Note: the PDK is modified. The flow below ran on IHP SG13G2 with a modified .lib file, in which the cells' delays, pin capacitances and power were randomly rescaled. The results are therefore not those of the original IHP SG13G2. The other PDK files (.lef, .gds, wire RC) are unchanged.

### config.mk
export PLATFORM = ihp-sg13g2
export DESIGN_NAME = fetch_unit_flat
export DESIGN_NICKNAME = d
export VERILOG_FILES = /design/src/rtl/fetch_unit_if.sv /design/src/rtl/fetch_unit.sv /design/src/flat_wrapper.sv
export SDC_FILE = /design/constraint.sdc
export NUM_CORES = 1
export LEC_CHECK = 0
export BUFFER_PORTS_ARGS = -buffer_cell sg13g2_buf_2
export CAP_MARGIN = 20
export CORE_AREA = 25 25 220 223
export DETAILED_ROUTE_END_ITERATION = 10
export DIE_AREA = 0 0 245 248
export HOLD_SLACK_MARGIN = 0.05
export LIB_FILES = /design/modified/sg13g2_stdcell_typ_1p20V_25C.lib
export SETUP_SLACK_MARGIN = 0.15
export SYNTH_ARGS = -nofsm -noshare
export SYNTH_HDL_FRONTEND = slang
export SYNTH_SLANG_ARGS = --single-unit
### constraint.sdc
create_clock -name clk -period 4.29 [get_ports clk]
set_input_delay 0.2145 -clock clk [delete_from_list [all_inputs] [get_ports clk]]
set_output_delay 0.2145 -clock clk [all_outputs]
set_load 0.1 [all_outputs]
### src/rtl/fetch_unit_if.sv
// fetch_unit_if: instruction-memory request/response channel between the fetch stage and imem
interface fetch_unit_if #(
    parameter int XLEN = 32
);
    logic            req;
    logic [XLEN-1:0] addr;
    logic            ready;
    logic            rvalid;
    logic [XLEN-1:0] rdata;
    modport master (output req, addr, input ready, rvalid, rdata);
    modport slave  (input req, addr, output ready, rvalid, rdata);
endinterface

### src/rtl/fetch_unit.sv
// fetch_unit: RV32I fetch stage with one outstanding imem request, an output register and a one-entry skid buffer
module fetch_unit #(
    parameter int              XLEN     = 32,
    parameter logic [XLEN-1:0] RESET_PC = '0,
    parameter logic [XLEN-1:0] NOP      = 32'h0000_0013
) (
    input  logic            clk,
    input  logic            rst_n,
    fetch_unit_if.master    imem,
    input  logic            redirect,
    input  logic [XLEN-1:0] redirect_pc,
    input  logic            stall,
    output logic [XLEN-1:0] instr,
    output logic [XLEN-1:0] instr_pc,
    output logic            instr_valid
);
    typedef enum logic [1:0] {IDLE, REQ, WAIT, HOLD} state_t;
    state_t          state, state_n;
    logic [XLEN-1:0] pc, pc_n, out_q, out_n, out_pc_n;
    logic [XLEN-1:0] pend_instr, pend_instr_n, pend_pc, pend_pc_n;
    logic            drop, drop_n, valid_n, consume, load;
    assign consume   = instr_valid & ~stall;
    assign load      = ~drop & (~instr_valid | consume);
    assign imem.req  = state == REQ;
    assign imem.addr = pc;
    assign instr     = instr_valid ? out_q : NOP;
    always_comb begin
        state_n      = state;
        pc_n         = pc;
        drop_n       = drop;
        out_n        = out_q;
        out_pc_n     = instr_pc;
        valid_n      = instr_valid & ~consume;
        pend_instr_n = pend_instr;
        pend_pc_n    = pend_pc;
        case (state)
            IDLE: state_n = REQ;
            REQ:  state_n = imem.ready ? WAIT : REQ;
            WAIT: if (imem.rvalid) begin
                drop_n       = 1'b0;
                state_n      = (drop || load) ? REQ : HOLD;
                pc_n         = drop ? pc : pc + XLEN'(4);
                out_n        = load ? imem.rdata : out_q;
                out_pc_n     = load ? pc : instr_pc;
                valid_n      = load | valid_n;
                pend_instr_n = (!drop && !load) ? imem.rdata : pend_instr;
                pend_pc_n    = (!drop && !load) ? pc : pend_pc;
            end
            HOLD: if (consume) begin
                out_n    = pend_instr;
                out_pc_n = pend_pc;
                valid_n  = 1'b1;
                state_n  = REQ;
            end
        endcase
        // A redirect wins over everything; a request already accepted must have its reply discarded
        if (redirect) begin
            pc_n         = redirect_pc & ~XLEN'(3);
            valid_n      = 1'b0;
            pend_instr_n = '0;
            pend_pc_n    = '0;
            drop_n       = (state == REQ && imem.ready) || (state == WAIT && !imem.rvalid);
            state_n      = drop_n ? WAIT : REQ;
        end
    end
    always_ff @(posedge clk or negedge rst_n) begin
        if (!rst_n) begin
            state       <= IDLE;
            pc          <= RESET_PC;
            drop        <= 1'b0;
            out_q       <= NOP;
            instr_pc    <= '0;
            instr_valid <= 1'b0;
            pend_instr  <= '0;
            pend_pc     <= '0;
        end else begin
            state       <= state_n;
            pc          <= pc_n;
            drop        <= drop_n;
            out_q       <= out_n;
            instr_pc    <= out_pc_n;
            instr_valid <= valid_n;
            pend_instr  <= pend_instr_n;
            pend_pc     <= pend_pc_n;
        end
    end
endmodule

### src/flat_wrapper.sv
// flat-port wrapper written by rule: the top's interface ports become plain ports
module fetch_unit_flat 
#(
    parameter int              XLEN     = 32,
    parameter logic [XLEN-1:0] RESET_PC = '0,
    parameter logic [XLEN-1:0] NOP      = 32'h0000_0013
)
  (clk, rst_n, redirect, redirect_pc, stall, instr, instr_pc, instr_valid, imem_req, imem_addr, imem_ready, imem_rvalid, imem_rdata);
  fetch_unit_if #(.XLEN(XLEN)) imem_i ();
  input  logic clk;
  input  logic rst_n;
  input  logic redirect;
  input  logic [XLEN-1:0] redirect_pc;
  input  logic stall;
  output logic [XLEN-1:0] instr;
  output logic [XLEN-1:0] instr_pc;
  output logic instr_valid;
  output wire logic [$bits(imem_i.req)-1:0] imem_req;
  output wire logic [$bits(imem_i.addr)-1:0] imem_addr;
  input wire logic [$bits(imem_i.ready)-1:0] imem_ready;
  input wire logic [$bits(imem_i.rvalid)-1:0] imem_rvalid;
  input wire logic [$bits(imem_i.rdata)-1:0] imem_rdata;
  assign imem_req = imem_i.req;
  assign imem_addr = imem_i.addr;
  assign imem_i.ready = imem_ready;
  assign imem_i.rvalid = imem_rvalid;
  assign imem_i.rdata = imem_rdata;
  fetch_unit #(.XLEN(XLEN), .RESET_PC(RESET_PC), .NOP(NOP)) u_core (.clk(clk), .rst_n(rst_n), .imem(imem_i), .redirect(redirect), .redirect_pc(redirect_pc), .stall(stall), .instr(instr), .instr_pc(instr_pc), .instr_valid(instr_valid));
endmodule
### ihp-sg13g2_excerpts/config.mk
# Some lines of ihp-sg13g2/config.mk
# A value set with ?= is a default, which the design's own settings replace.
export DONT_USE_CELLS += \
sg13g2_lgcp_1 \
sg13g2_sighold \
sg13g2_slgcp_1 \
sg13g2_dfrbp_2
export IO_PLACER_V ?= Metal2
export IO_PLACER_H ?= Metal3
export MIN_ROUTING_LAYER    ?= Metal2
export MAX_ROUTING_LAYER    ?= Metal5
### ihp-sg13g2_excerpts/tech.lef
# Some lines of ihp-sg13g2/lef/sg13g2_tech.lef
LAYER Metal2
  TYPE ROUTING ;
  DIRECTION VERTICAL ;
  PITCH 0.48 ;
  WIDTH 0.20 ;
END Metal2
LAYER Metal3
  TYPE ROUTING ;
  DIRECTION HORIZONTAL ;
  PITCH 0.42 ;
  WIDTH 0.20 ;
END Metal3
LAYER Metal4
  TYPE ROUTING ;
  DIRECTION VERTICAL ;
  PITCH 0.48 ;
  WIDTH 0.20 ;
END Metal4
LAYER Metal5
  TYPE ROUTING ;
  DIRECTION HORIZONTAL ;
  PITCH 0.42 ;
  WIDTH 0.20 ;
END Metal5
# Some lines of ihp-sg13g2/lef/sg13g2_stdcell.lef
SITE CoreSite
  CLASS CORE ;
  SIZE 0.48 BY 3.78 ;
END CoreSite
### ihp-sg13g2_excerpts/setRC.tcl
# Some lines of ihp-sg13g2/setRC.tcl
# kohm/um and pF/um, for estimates until the routed wires are extracted.
set_layer_rc -layer Metal2 -resistance 2.53519E-03 -capacitance 1.69121E-04
set_layer_rc -layer Metal3 -resistance 1.54329E-03 -capacitance 1.82832E-04
set_layer_rc -layer Metal4 -resistance 6.31424E-04 -capacitance 1.66454E-04
set_layer_rc -layer Metal5 -resistance 6.84051E-04 -capacitance 8.57431E-05
set_wire_rc -signal -resistance 2.07259E-03 -capacitance 1.73072E-04
set_wire_rc -clock -resistance 2.48603E-03 -capacitance 1.44812E-04
### ihp-sg13g2_excerpts/modified/cells.lib
/* modified .lib (not the original values) */
/* Excerpt of the modified library that the flow read. It holds, for a selection of cell families,
   the type with the most total area after synthesis (run 1). Some cells of the worst setup path
   after layout (run 1) are included. Some of that path's arcs have their delay table, with only the
   index points near the path's slews and loads. Of an arc's conditions, only those that set its
   delay on the path are kept. The other tables are samples, cut to their first index points.
   Everything else is left out. */
/* /design/modified/sg13g2_stdcell_typ_1p20V_25C.lib (modified) */
library (sg13g2_stdcell_typ_1p20V_25C) {
  delay_model : table_lookup;
  capacitive_load_unit (1,pf);
  leakage_power_unit : "1pW";
  time_unit : "1ns";
  voltage_unit : "1V";
  nom_voltage : 1.2;
  power_lut_template (POWER_7x7ds1) {
    variable_1 : input_transition_time;
    variable_2 : total_output_net_capacitance;
  }
  lu_table_template (TIMING_DELAY_7x7ds1) {
    variable_1 : input_net_transition;
    variable_2 : total_output_net_capacitance;
  }
  power_lut_template (passive_POWER_7x1ds1) {
    variable_1 : input_transition_time;
  }
  cell (sg13g2_a21oi_1) {
    area : 9.072;
    cell_leakage_power : 133.938;
    pin (Y) {
      direction : "output";
      function : "!((A1*A2)+B1)";
      max_capacitance : 0.3;
      timing () {
        related_pin : "B1";
        timing_sense : negative_unate;
        timing_type : combinational;
        when : "(A1 * !A2)";
        cell_rise (TIMING_DELAY_7x7ds1) {
          index_1 ("0.0186, 0.0966, 0.174");
          index_2 ("0.001, 0.0234");
          values ( \
            "0.0561998, 0.22591", \
            "0.0907722, 0.270661", \
            "0.11184, 0.313338" \
          );
        }
      }
      internal_power () {
        related_pin : "B1";
        rise_power (POWER_7x7ds1) {
          index_1 ("0.0186, 0.0966");
          index_2 ("0.001, 0.0234, 0.039");
          values ( \
            "0.00149925, 0.00179838, 0.00177079", \
            "0.00145951, 0.00163201, 0.00166412" \
          );
        }
      }
    }
    pin (A1) {
      direction : "input";
      capacitance : 0.0030742;
    }
    pin (A2) {
      direction : "input";
      capacitance : 0.00311048;
    }
    pin (B1) {
      direction : "input";
      capacitance : 0.00293586;
    }
  }
  cell (sg13g2_and2_1) {
    area : 9.072;
    cell_leakage_power : 297.238;
    pin (X) {
      direction : "output";
      function : "(A*B)";
      max_capacitance : 0.3;
      timing () {
        related_pin : "A";
        timing_sense : positive_unate;
        timing_type : combinational;
        cell_rise (TIMING_DELAY_7x7ds1) {
          index_1 ("0.0186, 0.0966, 0.174");
          index_2 ("0.001, 0.0234, 0.039");
          values ( \
            "0.114032, 0.232341, 0.30751", \
            "0.169398, 0.289381, 0.36442", \
            "0.205731, 0.327135, 0.402563" \
          );
        }
      }
    }
    pin (A) {
      direction : "input";
      capacitance : 0.0022883;
    }
    pin (B) {
      direction : "input";
      capacitance : 0.00228251;
    }
  }
  cell (sg13g2_buf_1) {
    area : 7.2576;
    pin (X) {
      direction : "output";
      function : "A";
      max_capacitance : 0.3;
      timing () {
        related_pin : "A";
        timing_sense : positive_unate;
        timing_type : combinational;
        cell_rise (TIMING_DELAY_7x7ds1) {
          index_1 ("0.0186, 0.0966, 0.174, 0.3294, 0.6408, 1.263");
          index_2 ("0.001, 0.0234, 0.039");
          values ( \
            "0.0685872, 0.159135, 0.21927", \
            "0.114505, 0.205935, 0.266167", \
            "0.143227, 0.235675, 0.295793", \
            "0.183413, 0.279732, 0.339737", \
            "0.237437, 0.343631, 0.403121", \
            "0.31017, 0.434937, 0.49432" \
          );
        }
      }
    }
    pin (A) {
      direction : "input";
      capacitance : 0.00187861;
    }
  }
  cell (sg13g2_buf_2) {
    area : 9.072;
    pin (X) {
      direction : "output";
      function : "A";
      max_capacitance : 0.6;
      timing () {
        related_pin : "A";
        timing_sense : positive_unate;
        timing_type : combinational;
        cell_rise (TIMING_DELAY_7x7ds1) {
          index_1 ("0.0186, 0.0966, 0.174");
          index_2 ("0.001, 0.0468");
          values ( \
            "0.0773743, 0.174159", \
            "0.129042, 0.227318", \
            "0.162472, 0.262792" \
          );
        }
      }
    }
    pin (A) {
      direction : "input";
      capacitance : 0.00217399;
    }
  }
  cell (sg13g2_buf_8) {
    area : 23.5872;
    cell_leakage_power : 1136.01;
    pin (X) {
      direction : "output";
      function : "A";
      max_capacitance : 2.4;
    }
    pin (A) {
      direction : "input";
      capacitance : 0.0071096;
    }
  }
  cell (sg13g2_dfrbpq_1) {
    area : 48.9888;
    cell_leakage_power : 1056.77;
    pin (Q) {
      direction : "output";
      function : "IQ";
      max_capacitance : 0.3;
      timing () {
        related_pin : "CLK";
        timing_sense : non_unate;
        timing_type : rising_edge;
        cell_rise (TIMING_DELAY_7x7ds1) {
          index_1 ("0.0186, 0.0966");
          index_2 ("0.001, 0.0234, 0.039");
          values ( \
            "0.153186, 0.217125, 0.259575", \
            "0.190005, 0.254508, 0.297071" \
          );
        }
      }
    }
    pin (CLK) {
      direction : "input";
      capacitance : 0.00246502;
      internal_power () {
        rise_power (passive_POWER_7x1ds1) {
          index_1 ("0.0186, 0.0966, 0.174");
          values ( \
            "0.0117096, 0.0113001, 0.0113281" \
          );
        }
      }
    }
    pin (D) {
      direction : "input";
      capacitance : 0.00126346;
    }
    pin (RESET_B) {
      direction : "input";
      capacitance : 0.00452713;
    }
    ff (IQ,IQN) {
      clear : "RESET_B'";
      clocked_on : "CLK";
      next_state : "D";
    }
  }
  cell (sg13g2_inv_1) {
    area : 5.4432;
    cell_leakage_power : 73.0837;
    pin (Y) {
      direction : "output";
      function : "!(A)";
      max_capacitance : 0.3;
      timing () {
        related_pin : "A";
        timing_sense : negative_unate;
        timing_type : combinational;
        cell_rise (TIMING_DELAY_7x7ds1) {
          index_1 ("0.0186, 0.0966");
          index_2 ("0.001, 0.0234, 0.039");
          values ( \
            "0.0211816, 0.0874438, 0.131981", \
            "0.0410284, 0.1312, 0.177512" \
          );
        }
      }
    }
    pin (A) {
      direction : "input";
      capacitance : 0.0026954;
    }
  }
  cell (sg13g2_mux2_1) {
    area : 18.144;
    cell_leakage_power : 342.411;
    pin (X) {
      direction : "output";
      function : "(!S*A0)+(S*A1)";
      max_capacitance : 0.3;
      timing () {
        related_pin : "A0";
        timing_sense : positive_unate;
        timing_type : combinational;
        cell_rise (TIMING_DELAY_7x7ds1) {
          index_1 ("0.0186, 0.0966");
          index_2 ("0.001, 0.0234");
          values ( \
            "0.0855388, 0.162", \
            "0.12399, 0.200812" \
          );
        }
      }
    }
    pin (A0) {
      direction : "input";
      capacitance : 0.00216883;
    }
    pin (A1) {
      direction : "input";
      capacitance : 0.00225;
    }
    pin (S) {
      direction : "input";
      capacitance : 0.00393924;
    }
  }
  cell (sg13g2_nand2_1) {
    area : 7.2576;
    cell_leakage_power : 207.989;
    pin (Y) {
      direction : "output";
      function : "!(A*B)";
      max_capacitance : 0.3;
      timing () {
        related_pin : "A";
        timing_sense : negative_unate;
        timing_type : combinational;
        cell_rise (TIMING_DELAY_7x7ds1) {
          index_1 ("0.0186, 0.0966, 0.174");
          index_2 ("0.001, 0.0234, 0.039");
          values ( \
            "0.029079, 0.111181, 0.166523", \
            "0.0559432, 0.165777, 0.223092", \
            "0.0693495, 0.209034, 0.273196" \
          );
        }
      }
      internal_power () {
        related_pin : "B";
        rise_power (POWER_7x7ds1) {
          index_1 ("0.0186, 0.0966, 0.174");
          index_2 ("0.001, 0.0234, 0.039");
          values ( \
            "0.0012468, 0.0013411, 0.00132532", \
            "0.00114929, 0.00125409, 0.00125741", \
            "0.00122365, 0.00121467, 0.00123839" \
          );
        }
      }
    }
    pin (A) {
      direction : "input";
      capacitance : 0.00253962;
    }
    pin (B) {
      direction : "input";
      capacitance : 0.00262075;
    }
  }
  cell (sg13g2_nor2_1) {
    area : 7.2576;
    cell_leakage_power : 158.384;
    pin (Y) {
      direction : "output";
      function : "!(A+B)";
      max_capacitance : 0.3;
      timing () {
        related_pin : "B";
        timing_sense : negative_unate;
        timing_type : combinational;
        cell_fall (TIMING_DELAY_7x7ds1) {
          index_1 ("0.0186, 0.0966, 0.174, 0.3294, 0.6408");
          index_2 ("0.001, 0.0234, 0.039");
          values ( \
            "0.0274234, 0.0921758, 0.135264", \
            "0.0539956, 0.149726, 0.196489", \
            "0.0681795, 0.192696, 0.247735", \
            "0.0860865, 0.256949, 0.327882", \
            "0.109155, 0.350981, 0.447595" \
          );
        }
      }
    }
    pin (A) {
      direction : "input";
      capacitance : 0.00237173;
    }
    pin (B) {
      direction : "input";
      capacitance : 0.00227687;
    }
  }
  cell (sg13g2_nor2b_1) {
    area : 9.072;
    pin (Y) {
      direction : "output";
      function : "!(A+!B_N)";
      max_capacitance : 0.3;
      timing () {
        related_pin : "B_N";
        timing_sense : positive_unate;
        timing_type : combinational;
        cell_rise (TIMING_DELAY_7x7ds1) {
          index_1 ("0.0186, 0.0966");
          index_2 ("0.001, 0.0234, 0.039");
          values ( \
            "0.0898633, 0.253999, 0.366242", \
            "0.131786, 0.296231, 0.40882" \
          );
        }
      }
    }
    pin (A) {
      direction : "input";
      capacitance : 0.00228031;
    }
    pin (B_N) {
      direction : "input";
      capacitance : 0.00176743;
    }
  }
  cell (sg13g2_nor3_1) {
    area : 9.072;
    pin (Y) {
      direction : "output";
      function : "!(A+B+C)";
      max_capacitance : 0.3;
      timing () {
        related_pin : "B";
        timing_sense : negative_unate;
        timing_type : combinational;
        cell_rise (TIMING_DELAY_7x7ds1) {
          index_1 ("0.0186, 0.0966, 0.174");
          index_2 ("0.039, 0.0648");
          values ( \
            "0.508661, 0.79018", \
            "0.545033, 0.82745", \
            "0.577932, 0.860846" \
          );
        }
      }
    }
    pin (A) {
      direction : "input";
      capacitance : 0.00234856;
    }
    pin (B) {
      direction : "input";
      capacitance : 0.00235736;
    }
    pin (C) {
      direction : "input";
      capacitance : 0.00226103;
    }
  }
  cell (sg13g2_o21ai_1) {
    area : 9.072;
    cell_leakage_power : 252.014;
    pin (Y) {
      direction : "output";
      function : "!((A1+A2)*B1)";
      max_capacitance : 0.3;
      timing () {
        related_pin : "A1";
        timing_sense : negative_unate;
        timing_type : combinational;
        cell_rise (TIMING_DELAY_7x7ds1) {
          index_1 ("0.0186, 0.0966, 0.174");
          index_2 ("0.001, 0.0234, 0.039");
          values ( \
            "0.0608258, 0.203501, 0.301195", \
            "0.086767, 0.232989, 0.330942", \
            "0.103634, 0.258226, 0.356537" \
          );
        }
      }
    }
    pin (A1) {
      direction : "input";
      capacitance : 0.00279839;
    }
    pin (A2) {
      direction : "input";
      capacitance : 0.0027727;
    }
    pin (B1) {
      direction : "input";
      capacitance : 0.00266399;
    }
  }
  cell (sg13g2_or2_1) {
    area : 9.072;
    cell_leakage_power : 212.556;
    pin (X) {
      direction : "output";
      function : "(A+B)";
      max_capacitance : 0.3;
      timing () {
        related_pin : "A";
        timing_sense : positive_unate;
        timing_type : combinational;
        cell_rise (TIMING_DELAY_7x7ds1) {
          index_1 ("0.0186, 0.0966");
          index_2 ("0.001, 0.0234, 0.039");
          values ( \
            "0.0529847, 0.115001, 0.155828", \
            "0.0879186, 0.150426, 0.191303" \
          );
        }
      }
    }
    pin (A) {
      direction : "input";
      capacitance : 0.00187625;
    }
    pin (B) {
      direction : "input";
      capacitance : 0.00174581;
    }
  }
  cell (sg13g2_tielo) {
    area : 7.2576;
    cell_leakage_power : 82.1442;
    pin (L_LO) {
      direction : "output";
      function : "0";
    }
  }
  cell (sg13g2_xnor2_1) {
    area : 14.5152;
    cell_leakage_power : 401.22;
    pin (Y) {
      direction : "output";
      function : "!(A^B)";
      max_capacitance : 0.3;
      timing () {
        related_pin : "A";
        timing_sense : non_unate;
        timing_type : combinational;
        cell_rise (TIMING_DELAY_7x7ds1) {
          index_1 ("0.0186, 0.0966, 0.174");
          index_2 ("0.001, 0.0234");
          values ( \
            "0.0663632, 0.227426", \
            "0.0999641, 0.266671", \
            "0.120838, 0.300568" \
          );
        }
      }
    }
    pin (A) {
      direction : "input";
      capacitance : 0.00539692;
    }
    pin (B) {
      direction : "input";
      capacitance : 0.00488478;
    }
  }
}
# results with the modified .lib
=== Yosys cells after proc, flatten, opt, wreduce, memory -nomap -nowiden ===
Index checks and enable logic that the tools add are counted.
Widths: inputs -> output; s select.

* Equal/unequal tests: 9
* Muxes and demuxes: 35
* Reductions and logical operators: 18
* Add/sub/neg operators: 1
* Bitwise gates (word level): 9

{| class="wikitable"
|+ Operator list
! operator !! count
|-
| $mux 32 || 19
|-
| $pmux 32 s2 || 2
|-
| $add 32x3->32 const B || 1
|-
| $mux 2 || 6
|-
| $pmux 2 s4 || 1
|-
| $reduce_bool 2->1 || 4
|-
| $mux 1 || 6
|-
| $reduce_and 3->1 || 2
|-
| $eq 2x2->1 const B || 2
|-
| $ne 2x1->1 const B || 2
|-
| $ne 2x2->1 const B || 2
|-
| $not 1->1 || 4
|-
| $reduce_and 2->1 || 2
|-
| $reduce_and 4->1 || 1
|-
| $and 1x1->1 || 3
|-
| $logic_and 1x1->1 || 3
|-
| $logic_not 1->1 || 3
|-
| $ne 3x2->1 const B || 1
|-
| $ne 3x3->1 const B || 1
|-
| $eq 2x1->1 const B || 1
|-
| $logic_not 2->1 || 1
|-
| $logic_or 1x1->1 || 2
|-
| $or 1x1->1 || 2
|-
| $pmux 1 s2 || 1
|}

* Flip-flop bits (word level): 164
* Bits of input ports: 70
* Word-level logic and storage cells: 80

=== Depth between registers and ports, before layout ===
Gate-level depths: netlist (run 1).

* Word-level depth: 10
* Gate-level depth with buffers: 9
* Mapped depth without buffers: 5

=== Worst setup path before layout (run 1) ===
Ideal clock, no wire load.

* Kind: register -> register
* From: reg u_core.pc[6], in the netlist u_core.imem.addr[6]
* To: reg u_core.pc[27], in the netlist u_core.imem.addr[27]
* Data required time: 4.171 ns
* Library setup time: 0.119 ns
* Setup slack: 2.429 ns
* Stages on the path, launching flop included: 9
* Data arrival time: 1.742 ns
* Buffers on the path: 3
* Cell sequence: dfrbpq_1 buf_16 and3_2 nand3_1 buf_4 buf_16 nor4_2 xnor2_1 o21ai_1

* Word-level cells in the longest chain between the ends: 5

{| class="wikitable"
|+ Ends and longest elaborated chain
! item !! line !! source
|-
| start: declaration || fetch_unit.sv:19 || <nowiki>logic [XLEN-1:0] pc, pc_n, out_q, out_n, out_pc_n;</nowiki>
|-
| start signal: assignment || fetch_unit.sv:78 || <nowiki>pc <= pc_n;</nowiki>
|-
| $add 32x3->32 || fetch_unit.sv:42 || <nowiki>pc_n = drop ? pc : pc + XLEN'(4);</nowiki>
|-
| $mux 32 || fetch_unit.sv:42 ||
|-
| $mux 32 || fetch_unit.sv:39 || <nowiki>WAIT: if (imem.rvalid) begin</nowiki>
|-
| $mux 32 || fetch_unit.sv:36 || <nowiki>case (state)</nowiki>
|-
| $mux 32 || fetch_unit.sv:57 || <nowiki>if (redirect) begin</nowiki>
|}

No other way between the ends. The select of a mux whose other input is x is not followed.
A chain may end at the register's enable or synchronous reset.

=== Worst setup path in the final report (run 1) ===
* From: in imem_rvalid
* To: reg u_core.instr_pc[17]

* Word-level cells in the longest chain between the ends: 2

{| class="wikitable"
|+ Ends and longest elaborated chain
! item !! line !! source
|-
| start: declaration || flat_wrapper.sv:21 || <nowiki>input wire logic [$bits(imem_i.rvalid)-1:0] imem_rvalid;</nowiki>
|-
| $ne 2x2->1 (no line) || n/a ||
|-
| $reduce_and 4->1 (no line) || n/a ||
|-
| end signal: assignment || fetch_unit.sv:81 || <nowiki>instr_pc <= out_pc_n;</nowiki>
|-
| end: declaration || fetch_unit.sv:14 || <nowiki>output logic [XLEN-1:0] instr_pc,</nowiki>
|}

No other way between the ends.

=== Use of the excerpt's cells after synthesis (run 1) ===
{| class="wikitable"
|+ Instances and area
! library cell !! count !! area (µm²)
|-
| dfrbpq_1 || 160 || 7838.2
|-
| a21oi_1 || 183 || 1660.2
|-
| nand2_1 || 167 || 1212.0
|-
| and2_1 || 92 || 834.6
|-
| buf_8 || 20 || 471.7
|-
| nor2_1 || 65 || 471.7
|-
| o21ai_1 || 36 || 326.6
|-
| buf_2 || 29 || 263.1
|-
| xnor2_1 || 17 || 246.8
|-
| buf_1 || 23 || 166.9
|-
| mux2_1 || 4 || 72.6
|-
| inv_1 || 7 || 38.1
|-
| nor2b_1 || 3 || 27.2
|-
| nor3_1 || 2 || 18.1
|-
| or2_1 || 2 || 18.1
|-
| tielo || 1 || 7.3
|-
| types not in the excerpt (19) || 89 || 1282.7
|-
| total || 900 || 14956.1
|}

=== Slew, load and delay along the final worst setup path (run 1) ===
With extracted wires. A load is pins plus wire; the timer also models wire resistance, so a delay can differ from the table's value at that load.

* Kind: input -> register
* Arrival at the input port: 0.2145 ns

{| class="wikitable"
|+ Arc by arc
! library cell !! timing arc !! transitions !! input wire delay (ns) !! slew at the input (ns) !! fanout !! load capacitance (pF) !! arc delay (ns)
|-
| dlygate4sd3_1 || A -> X || rise -> rise || 0.0001 || 0.0001 || 1 || 0.0100 || 0.5060
|-
| buf_2 || A -> X || rise -> rise || 0.0002 || 0.0824 || 3 || 0.0110 || 0.1410
|-
| nor2b_1 || B_N -> Y || rise -> rise || 0.0002 || 0.0492 || 7 || 0.0302 || 0.3196
|-
| nor2_1 || B -> Y || rise -> fall || 0.0002 || 0.3246 || 1 || 0.0032 || 0.1022
|-
| nor3_1 || B -> Y || fall -> rise || 0.0000 || 0.0804 || 7 || 0.0533 || 0.6935
|-
| buf_1 || A -> X || rise -> rise || 0.0004 || 0.8482 || 6 || 0.0215 || 0.3643
|-
| buf_1 || A -> X || rise -> rise || 0.0002 || 0.1493 || 7 || 0.0389 || 0.2852
|-
| buf_1 || A -> X || rise -> rise || 0.0010 || 0.2264 || 8 || 0.0286 || 0.2702
|-
| nor2_1 || B -> Y || rise -> fall || 0.0005 || 0.1702 || 1 || 0.0032 || 0.0796
|-
| a21oi_1 || B1 -> Y || fall -> rise || 0.0000 || 0.0548 || 1 || 0.0036 || 0.0927
|}

* Data arrival time: 3.0718 ns
* Data required time: 4.6555 ns
* Setup slack: 1.5838 ns

# results with the modified .lib
==> impl_metrics.toml, run 1 <==
[status]
outcome = "finished with violations"
violations = "max-fanout violations"

[global_routing]
global_route_wire_length_before_repair_microns = 50000
vias_in_the_first_global_route = 7328
grt_max_degree = 17
global_route.usage.total = 0.0704
grt_antenna_before_repair = 0
grt-ovfl-total = 0

[pwr]
cell_internal_pwr_mw = 3.63
post-layout-total-power_mw = 5.27
p_leak_nw = 1950
power_density_nw_per_um2 = 283
pwr-share-seq = 0.517
power.ir.vdd_worst_uv = 2960
power.share.switching = 0.311
power.switching_mw = 1.64
clockPowerShare = 0.224
portion_of_total_power_attributed_to_combinational_logic = 0.259

[die]
placement_rows = 51
n_tap_cell = 0
initial_core_util = 0.399
ios = 168
die_height_microns = 248
fp.coreArea_sq_um = 37500
fp.dieArea_sq_um = 60800
die_width_microns = 245

[synthesis]
synth_largest_area_cell = "sg13g2_dfrbpq_1"
synth_cell_type_count = 35
post_synthesis_cells = 900
compound_cell_area_share_of_the_yosys_netlist = 0.135
synth-seq-cells = 160
synth_flop_cell = "sg13g2_dfrbpq_1"
synth.yosys.seq_area_share = 0.524
ys_warn_count = 1
synth_common_cells = "sg13g2_a21oi_1, sg13g2_nand2_1, sg13g2_dfrbpq_1"
most_frequently_used_cell_type_in_the_post_synthesis_netlist = "sg13g2_a21oi_1"
synthXorXnorAreaFrac = 0.0281
avgSynthCellArea_sq_um = 16.6
synth_area_sq_um = 15000
post_synth_mux_area_share = 0.00485
synth.top_cells.by_area = "sg13g2_dfrbpq_1, sg13g2_a21oi_1, sg13g2_nand2_1"
post_synth_and_or_nand_nor_area_fraction = 0.222
synth_comb_area_leader = "simple AND/OR/NAND/NOR gates"
synth_top_area_frac = 0.524

[timing]
finalCritPeriodShare = 0.631
fin_worst_hold_slack_ns = 0.287
fin_setup_tns_ns = 0
fmaxAchievable_ghz = 0.370
worstMarginPinSlew_ns = 0.848
setup_viol = 0
finalClockSkew_ns = 0.0138
final_max_slew_viols = 0
max_fanout_violation_count = 1
post-route-worst-setup-slack_ns = 1.58
final_period_minus_worst_setup_slack_ns = 2.71
finalHoldViolCount = 0
grt_setup_unrepaired = "no"
relSlewSlack = 0.662

[placement]
finalWeightedCongestion = 0.544
pre_cts_ws_ns = 1.56
dpl.cell_count = 1090
post-dp-hpwl_microns = 25600
io_buffer_count = 163
postPlaceCellArea_sq_um = 16000

[clocking]
numClockSinks = 160
cts_root_buf = "sg13g2_buf_8"
clockBufferDepth = 3
clock_tree_from_tritoncts = "built"
cts-buffers-inserted = 49
clock_latency_on_the_worst_skew_pair_ns = 0.51
h-tree-depth = 5
clock_transition_at_path_regs_ns = 0.03

[critical_path]
startpoint_type = "primary input"
capturing_element_type_of_the_critical_path = "flop"
criticalPathCategory = "primary input to flop"
worst-endpoint-arrival_ns = 3.07
timing.critical_path.fanout_max = 8
worst_ep_required_time_ns = 4.66

[drt]
drt-initial-drc-count = 319
post_route_wl_microns = 33000
total_iterations_of_the_first_detailed_routing_run = 4
routed-via-count = 6917
remaining_number_of_nets_flagged_by_the_antenna_check_after_routing = 0
drc_errors = 0
wire_length_per_cell_microns = 27.3
routed_via_density = 5.73

[layout]
finalCoreUtilization = 0.498
final_area_sq_um = 18700
antenna-diode-count = 0
syn2layout_area_growth_pct = 24.8
layout.cells.non_filler = 1207
share_of_layout_cells_above_drive_strength_1 = 0.188
post_layout_net_count = 1279
fillers = 2155

[flow_run]
timing.max_cap.violations = 0

[worst_hold_path]
holdCritPathClass = "flop to flop"
==> per-layer routing <==
| layer | track usage | vias up | routed length, microns |
|---|---|---|---|
| Metal5 | 0 | - | 0 |
| Metal4 | 0.000850 | 0 | 595 |
| Metal3 | 0.116 | 92 | 15000 |
| Metal2 | 0.171 | 3117 | 17400 |
| Metal1 | - | 3708 | - |
==> logic make-up (layout without fill, tap and decap cells) <==
| logic type | count (synthesis) | in the layout |
|---|---|---|
| buf+inv | 99 | 405 |
| other cells | 1 | 2 |
| simple gates | 386 | 386 |
| xor+xnor | 29 | 29 |
| flops | 160 | 160 |
| compound gates | 221 | 221 |
| mux | 4 | 4 |
==> worst max-delay path, stage by stage <==
cell,delay [ns]
sg13g2_dlygate4sd3_1,0.51
sg13g2_buf_2,0.14
sg13g2_nor2b_1,0.32
sg13g2_nor2_1,0.10
sg13g2_nor3_1,0.69
sg13g2_buf_1,0.36
sg13g2_buf_1,0.29
sg13g2_buf_1,0.27
sg13g2_nor2_1,0.08
sg13g2_a21oi_1,0.09
==> registers in the layout, summed over array words and instances (netlist names) <==
name and count:
u_core.pend_instr 32, u_core.drop 1, u_core.state 2, u_core.imem.addr 30
u_core.instr_pc 31, u_core.instr_valid 1, u_core.pend_pc 31, u_core.out_q 32
==> final timing paths <==
path / startpoint / end / slack [ns] / cells past startpoint
setup / recovery: imem_rvalid / u_core.instr_pc[17]$_DFFE_PN0P_ / 1.58 / 10
hold / removal: u_core.pend_pc[1]$_DFFE_PN0P_ / u_core.pend_pc[1]$_DFFE_PN0P_ / 0.29 / 2
setup reg to reg: u_core.drop$_DFFE_PN0P_ / u_core.instr_pc[17]$_DFFE_PN0P_ / 1.81 / 8
hold reg to reg: u_core.pend_pc[1]$_DFFE_PN0P_ / u_core.pend_pc[1]$_DFFE_PN0P_ / 0.29 / 2
max in group asynchronous: rst_n / u_core.instr_pc[22]$_DFFE_PN0P_ / 2.47 / 6
min in group asynchronous: rst_n / u_core.pend_instr[27]$_DFFE_PN0P_ / 0.48 / 2
==> cell type report <==
class	count	area (sq um)	share of cell area
clock buffers	49	1500	0.0806
inverters	7	38.1	0.00204
multi-input cells	640	5820	0.312
flip-flops and latches	160	7840	0.420
tie cells	2	14.5	0.000778
repair buffers	349	3450	0.185
==> cells in the final DEF, fill, tap and decap left out, types with 12 or more instances in the layout <==
cell type and count:
sg13g2_a21oi_1 183, sg13g2_and2_1 92, sg13g2_buf_1 118, sg13g2_buf_16 16, sg13g2_buf_2 163, sg13g2_buf_8 33, sg13g2_dfrbpq_1 160, sg13g2_dlygate4sd3_1 68
sg13g2_nand2_1 167, sg13g2_nor2_1 65, sg13g2_o21ai_1 36, sg13g2_xnor2_1 17, sg13g2_xor2_1 12
==> power by group through the flow <==
stage | Clock, mW | Sequential [mW] | Combinational [mW]
floorplan | 0 | 3.27 | 0.519
global placement | 0 | 2.75 | 1.33
detailed placement | 0 | 2.75 | 1.35
CTS | 1.20 | 2.73 | 1.39
global route | 1.27 | 2.76 | 1.48
finish | 1.18 | 2.73 | 1.37
==> what timing repair did <==
| action | 4_1_cts | 5_1_grt |
|---|---|---|
| setup buffers | 0 | 0 |
| endpoints found under the setup margin | 0 | 0 |
| hold buffers | 68 | 0 |
| resized for setup | 0 | 0 |
| hold endpoints to repair | 103 | 0 |
No activity file was read; power rests on OpenSTA's default activity.
==> run 2: changes to the inputs <==
==> constraint.sdc (replaced) <==
create_clock -name clk -period 2.2 [get_ports clk]
set_input_delay 0.11 -clock clk [delete_from_list [all_inputs] [get_ports clk]]
set_output_delay 0.11 -clock clk [all_outputs]
set_load 0.1 [all_outputs]
# results with the modified .lib
==> impl_metrics.toml, run 2 (synthesized netlist as in run 1, its figures left out) <==
[timing]
relSlewSlack = 0.848
finalHoldViolCount = 0
max_fanout_violation_count = 1
finalCritPeriodShare = 0.835
setup_viol = 0
post-route-worst-setup-slack_ns = 0.362
final_max_slew_viols = 0
final_period_minus_worst_setup_slack_ns = 1.84
worstMarginPinSlew_ns = 0.380
fin_setup_tns_ns = 0
grt_setup_unrepaired = "no"
fmaxAchievable_ghz = 0.544
finalClockSkew_ns = 0.0114

[placement]
postPlaceCellArea_sq_um = 16200
post-dp-hpwl_microns = 25800
finalWeightedCongestion = 0.530
pre_cts_ws_ns = 0.284
io_buffer_count = 163

[die]
placement_rows = 51
initial_core_util = 0.399
die_height_microns = 248
die_width_microns = 245
fp.dieArea_sq_um = 60800
ios = 168
fp.coreArea_sq_um = 37500
n_tap_cell = 0

[layout]
mostFrequentLayoutCells = "sg13g2_a21oi_1, sg13g2_buf_2, sg13g2_nand2_1, sg13g2_dfrbpq_1, sg13g2_buf_1"
largest_registers = "u_core.out_q x32, u_core.pend_instr x32"
share_of_layout_cells_above_drive_strength_1 = 0.201
final_area_sq_um = 18900
finalCoreUtilization = 0.504
post_layout_net_count = 1303
antenna-diode-count = 0
mostFrequentLayoutCell = "sg13g2_a21oi_1"
syn2layout_area_growth_pct = 26.2

[critical_path]
r2r-end = "u_core.out_q[6]$_DFFE_PN0P_"
capturing_element_type_of_the_critical_path = "primary output"
path_cells = "buf_2 -> buf_1 -> and2_1 -> buf_2"
criticalPathCategory = "flop to primary output"
timing.critical_path.fanout_max = 8
worst-endpoint-arrival_ns = 1.73
worst_ep_required_time_ns = 2.09
family_with_the_most_delay_on_the_worst_path = "buffers and inverters"
regToRegStartpoint = "u_core.state[0]$_DFFE_PN0P_"
startpoint_type = "flop"
critPathMaxStageDelay_ns = 0.32
timing.reg2reg.setup_slack_ns = 0.38
cpMaxStageDelayCell = "sg13g2_buf_2"
worstPathBufferInverterCount = 3
critPathMostFrequentCell = "sg13g2_buf_2"
reg2reg_depth = 6

[global_routing]
vias_in_the_first_global_route = 7488
grt_antenna_before_repair = 0
global_route.usage.total = 0.0730
grt_max_degree = 17
grt-ovfl-total = 0
global_route_wire_length_before_repair_microns = 51900

[clocking]
cts-buffers-inserted = 49
clockBufferDepth = 3
numClockSinks = 160
h-tree-depth = 5
clock_tree_from_tritoncts = "built"
clock_latency_on_the_worst_skew_pair_ns = 0.51
clock_transition_at_path_regs_ns = 0.03
cts_root_buf = "sg13g2_buf_8"

[drt]
remaining_number_of_nets_flagged_by_the_antenna_check_after_routing = 0
drc_errors = 0
wire_length_per_cell_microns = 27.6
drt-initial-drc-count = 305
total_iterations_of_the_first_detailed_routing_run = 4
routed_via_density = 5.78
post_route_wl_microns = 34000
routed-via-count = 7116

[status]
outcome = "finished with violations"
violations = "max-fanout violations"

[pwr]
power.ir.vdd_worst_uv = 7480
power_density_nw_per_um2 = 549
p_leak_nw = 1940

[flow_run]
timing.max_cap.violations = 0

[worst_hold_path]
holdCritPathClass = "primary input to asynchronous set/reset pin"
## run 2: changes by cell type in the layout (fill, tap and decap cells not counted), sizes merged
| cell | delta |
|---|---|
| buf | +25 |
| dlygate4sd3 | -1 |
## run 2: through the flow
| stage | total power, mW | hold WS, ns | cells |
|---|---|---|---|
| after detailed placement | 8.02 | 0.274 | 1109 |
| after CTS | 10.4 | 0.154 | 1225 |
| after global placement | 7.99 | 0.272 | 1109 |
| after global routing | 10.8 | 0.129 | 1231 |
| after floorplan | 7.39 | 0.204 | 901 |
| final | 10.4 | 0.134 | 1231 |
## run 2: worst register-to-register path, delay by kind of cell (launching register included)
kind            cells  stage delay [ns]
simple gates        2             0.66
buf+inv             2             0.62
compound gates      2             0.19
flops               1             0.23
## run 2: layout make-up
class,instances,area [sq um]
fillers,2154,18600
clock buffers,49,1500
flip-flops and latches,160,7840
tie cells,2,14.5
repair buffers,373,3650
multi-input cells,640,5820
inverters,7,38.1
## run 2: routing by layer
layer   GRT usage  wire [microns]
Metal2      0.176           17800
Metal4          0             393
Metal5          0               0
Metal3      0.121           15800
## run 2: how the worst max path moves through the flow
stage,cells after the start,slack [ns],start,end
after floorplan,8,0.34,u_core.imem.addr[6]$_DFFE_PN0P_,u_core.imem.addr[27]$_DFFE_PN0P_
after global placement,6,0.33,u_core.imem.addr[7]$_DFFE_PN0P_,u_core.imem.addr[25]$_DFFE_PN0P_
after detailed placement,8,0.28,imem_rvalid,u_core.pend_pc[15]$_DFFE_PN0P_
after CTS,4,0.15,u_core.instr_valid$_DFF_PN0_,instr[2]
after global routing,4,0.16,u_core.instr_valid$_DFF_PN0_,instr[3]
final,4,0.36,u_core.instr_valid$_DFF_PN0_,instr[2]
## run 2: what timing repair did
item | CTS | global route
setup endpoints to repair | 0 | 88
endpoints found under the hold margin | 102 | 0
resized for setup | 0 | 7
setup buffers | 0 | 6
hold buffers | 67 | 0
## run 2: where the power goes
group          switching, mW  internal [mW]
registers              0.231           5.08
logic                   2.13          0.575
clock network          0.891           1.45
==> run 3: changes to the inputs <==
==> constraint.sdc (replaced) <==
create_clock -name clk -period 1.9 [get_ports clk]
set_input_delay 0.095 -clock clk [delete_from_list [all_inputs] [get_ports clk]]
set_output_delay 0.095 -clock clk [all_outputs]
set_load 0.1 [all_outputs]
# results with the modified .lib
==> impl_metrics.toml, run 3 (synthesized netlist as in run 1, its figures left out) <==
[status]
outcome = "finished with violations"
violations = "max-fanout violations"

[global_routing]
grt-ovfl-total = 0
grt_max_degree = 17
global_route_wire_length_before_repair_microns = 51200
global_route.usage.total = 0.0726
vias_in_the_first_global_route = 7271
grt_antenna_before_repair = 0

[die]
initial_core_util = 0.399
fp.dieArea_sq_um = 60800
die_width_microns = 245
die_height_microns = 248
fp.coreArea_sq_um = 37500
n_tap_cell = 0
placement_rows = 51
ios = 168

[layout]
post_layout_net_count = 1303
mostFrequentLayoutCells = "sg13g2_a21oi_1, sg13g2_nand2_1, sg13g2_buf_2, sg13g2_dfrbpq_1, sg13g2_buf_1"
antenna-diode-count = 0
largest_registers = "u_core.out_q x32, u_core.pend_instr x32"
layout.cells.non_filler = 1237
finalCoreUtilization = 0.515
syn2layout_area_growth_pct = 29.1
share_of_layout_cells_above_drive_strength_1 = 0.220
final_area_sq_um = 19300
mostFrequentLayoutCell = "sg13g2_a21oi_1"
fillers = 2092

[critical_path]
criticalPathCategory = "flop to flop"
startpoint_type = "flop"
cpMaxStageDelayCell = "sg13g2_and4_2"
path_cells = "nor2b_2 -> buf_1 -> and4_2 -> nand3_1 -> xor2_1 -> o21ai_1"
worst_ep_required_time_ns = 2.27
critPathMaxStageDelay_ns = 0.46
timing.critical_path.fanout_max = 6
worst-endpoint-arrival_ns = 2.03
capturing_element_type_of_the_critical_path = "flop"

[drt]
post_route_wl_microns = 34100
drt-initial-drc-count = 322
remaining_number_of_nets_flagged_by_the_antenna_check_after_routing = 0
routed_via_density = 5.64
drc_errors = 0
detailroute.wirelength.metal4_microns = 365
wire_length_per_cell_microns = 27.5
metal3RoutedLength_microns = 15800
drt-metal2-wl_microns = 18000
routed-via-count = 6982
total_iterations_of_the_first_detailed_routing_run = 4

[timing]
fin_setup_tns_ns = 0
fmaxAchievable_ghz = 0.603
relSlewSlack = 0.863
finalClockSkew_ns = 0.0204
finalHoldViolCount = 0
final_max_slew_viols = 0
grt_setup_unrepaired = "yes"
setup_viol = 0
final_period_minus_worst_setup_slack_ns = 1.66
post-route-worst-setup-slack_ns = 0.242
worstMarginPinSlew_ns = 0.344
finalCritPeriodShare = 0.873
max_fanout_violation_count = 1

[worst_hold_path]
holdCritPathClass = "primary input to flop"

[clocking]
clock_tree_from_tritoncts = "built"
h-tree-depth = 5
clockBufferDepth = 3
clock_latency_on_the_worst_skew_pair_ns = 0.52
numClockSinks = 160
cts_root_buf = "sg13g2_buf_8"
cts-buffers-inserted = 49
clock_transition_at_path_regs_ns = 0.04

[placement]
finalWeightedCongestion = 0.531
post-dp-hpwl_microns = 25700
dpl.cell_count = 1112
pre_cts_ws_ns = 0.126
io_buffer_count = 163
postPlaceCellArea_sq_um = 16300

[pwr]
power_density_nw_per_um2 = 624
power.ir.vdd_worst_uv = 11100
p_leak_nw = 1930

[flow_run]
timing.max_cap.violations = 0
run 3: cell count changes in the layout (fill, tap and decap cells not counted):
cell                  delta
sg13g2_dlygate4sd3_1     -1
sg13g2_buf_2            -16
sg13g2_buf_4             +8
sg13g2_and4_2            +1
sg13g2_dfrbpq_1          -9
sg13g2_dfrbpq_2          +9
sg13g2_buf_8            +22
sg13g2_buf_1             -7
sg13g2_and4_1            -1
run 3: final cells by class:
class	count	area, sq um	share of cell area
Sequential cell	160	7850	0.407
Clock buffer	55	1550	0.0801
Inverter	7	38.1	0.00197
Multi-Input combinational cell	640	5820	0.302
Tie cell	2	14.5	0.000752
Timing Repair Buffer	373	4030	0.209
run 3: critical path, delay by kind of cell, from the launching register on:
kind / cells / cell delay (ns)
AOI/OAI and AO/OA: 1 / 0.11
buffers and inverters: 1 / 0.20
DFF: 1 / 0.22
xor gates and xnor gates: 1 / 0.15
and+or+nand+nor: 3 / 0.85
run 3: what timing repair did:
item | CTS | global route
resized for setup | 27 | 42
pin swaps | 0 | 2
setup buffers | 0 | 4
hold buffers | 66 | 0
endpoints found under the setup margin | 34 | 82
endpoints found under the hold margin | 99 | 0
run 3: power breakdown:
| group | total (mW) | switching (mW) | internal (mW) |
|---|---|---|---|
| clock network | 2.72 | 1.02 | 1.70 |
| logic | 3.16 | 2.46 | 0.702 |
| registers | 6.17 | 0.280 | 5.89 |
| total | 12.1 | 3.77 | 8.29 |
run 3: layer usage:
layer	vias to the layer above	part of all wire	global-route usage
Metal1	3762	-	-
Metal2	3150	0.53	0.173
Metal3	70	0.46	0.122
Metal4	0	0.011	0.000496
Metal5	-	0	0
run 3: worst paths after layout:
path / slack, ns / cells after the start / start / endpoint
setup reg to reg: 0.24 / 6 / u_core.state[1]$_DFFE_PN0P_ / u_core.imem.addr[10]$_DFFE_PN0P_
max in group asynchronous: 1.06 / 4 / rst_n / u_core.instr_pc[10]$_DFFE_PN0P_
setup / recovery: 0.24 / 6 / u_core.state[1]$_DFFE_PN0P_ / u_core.imem.addr[10]$_DFFE_PN0P_
hold reg to reg: 0.29 / 2 / u_core.pend_pc[1]$_DFFE_PN0P_ / u_core.pend_pc[1]$_DFFE_PN0P_
hold / removal: 0.06 / 3 / redirect / u_core.pend_pc[8]$_DFFE_PN0P_
min in group asynchronous: 0.07 / 2 / rst_n / u_core.out_q[30]$_DFFE_PN0P_
run 3: per-stage QoR:
step / power (mW) / hold WS, ns
after global placement: 9.27 / 0.271
final: 12.1 / 0.0633
after detailed placement: 9.30 / 0.276
after CTS: 12.1 / 0.0609
after global routing: 12.6 / 0.0621
after floorplan: 8.56 / 0.189
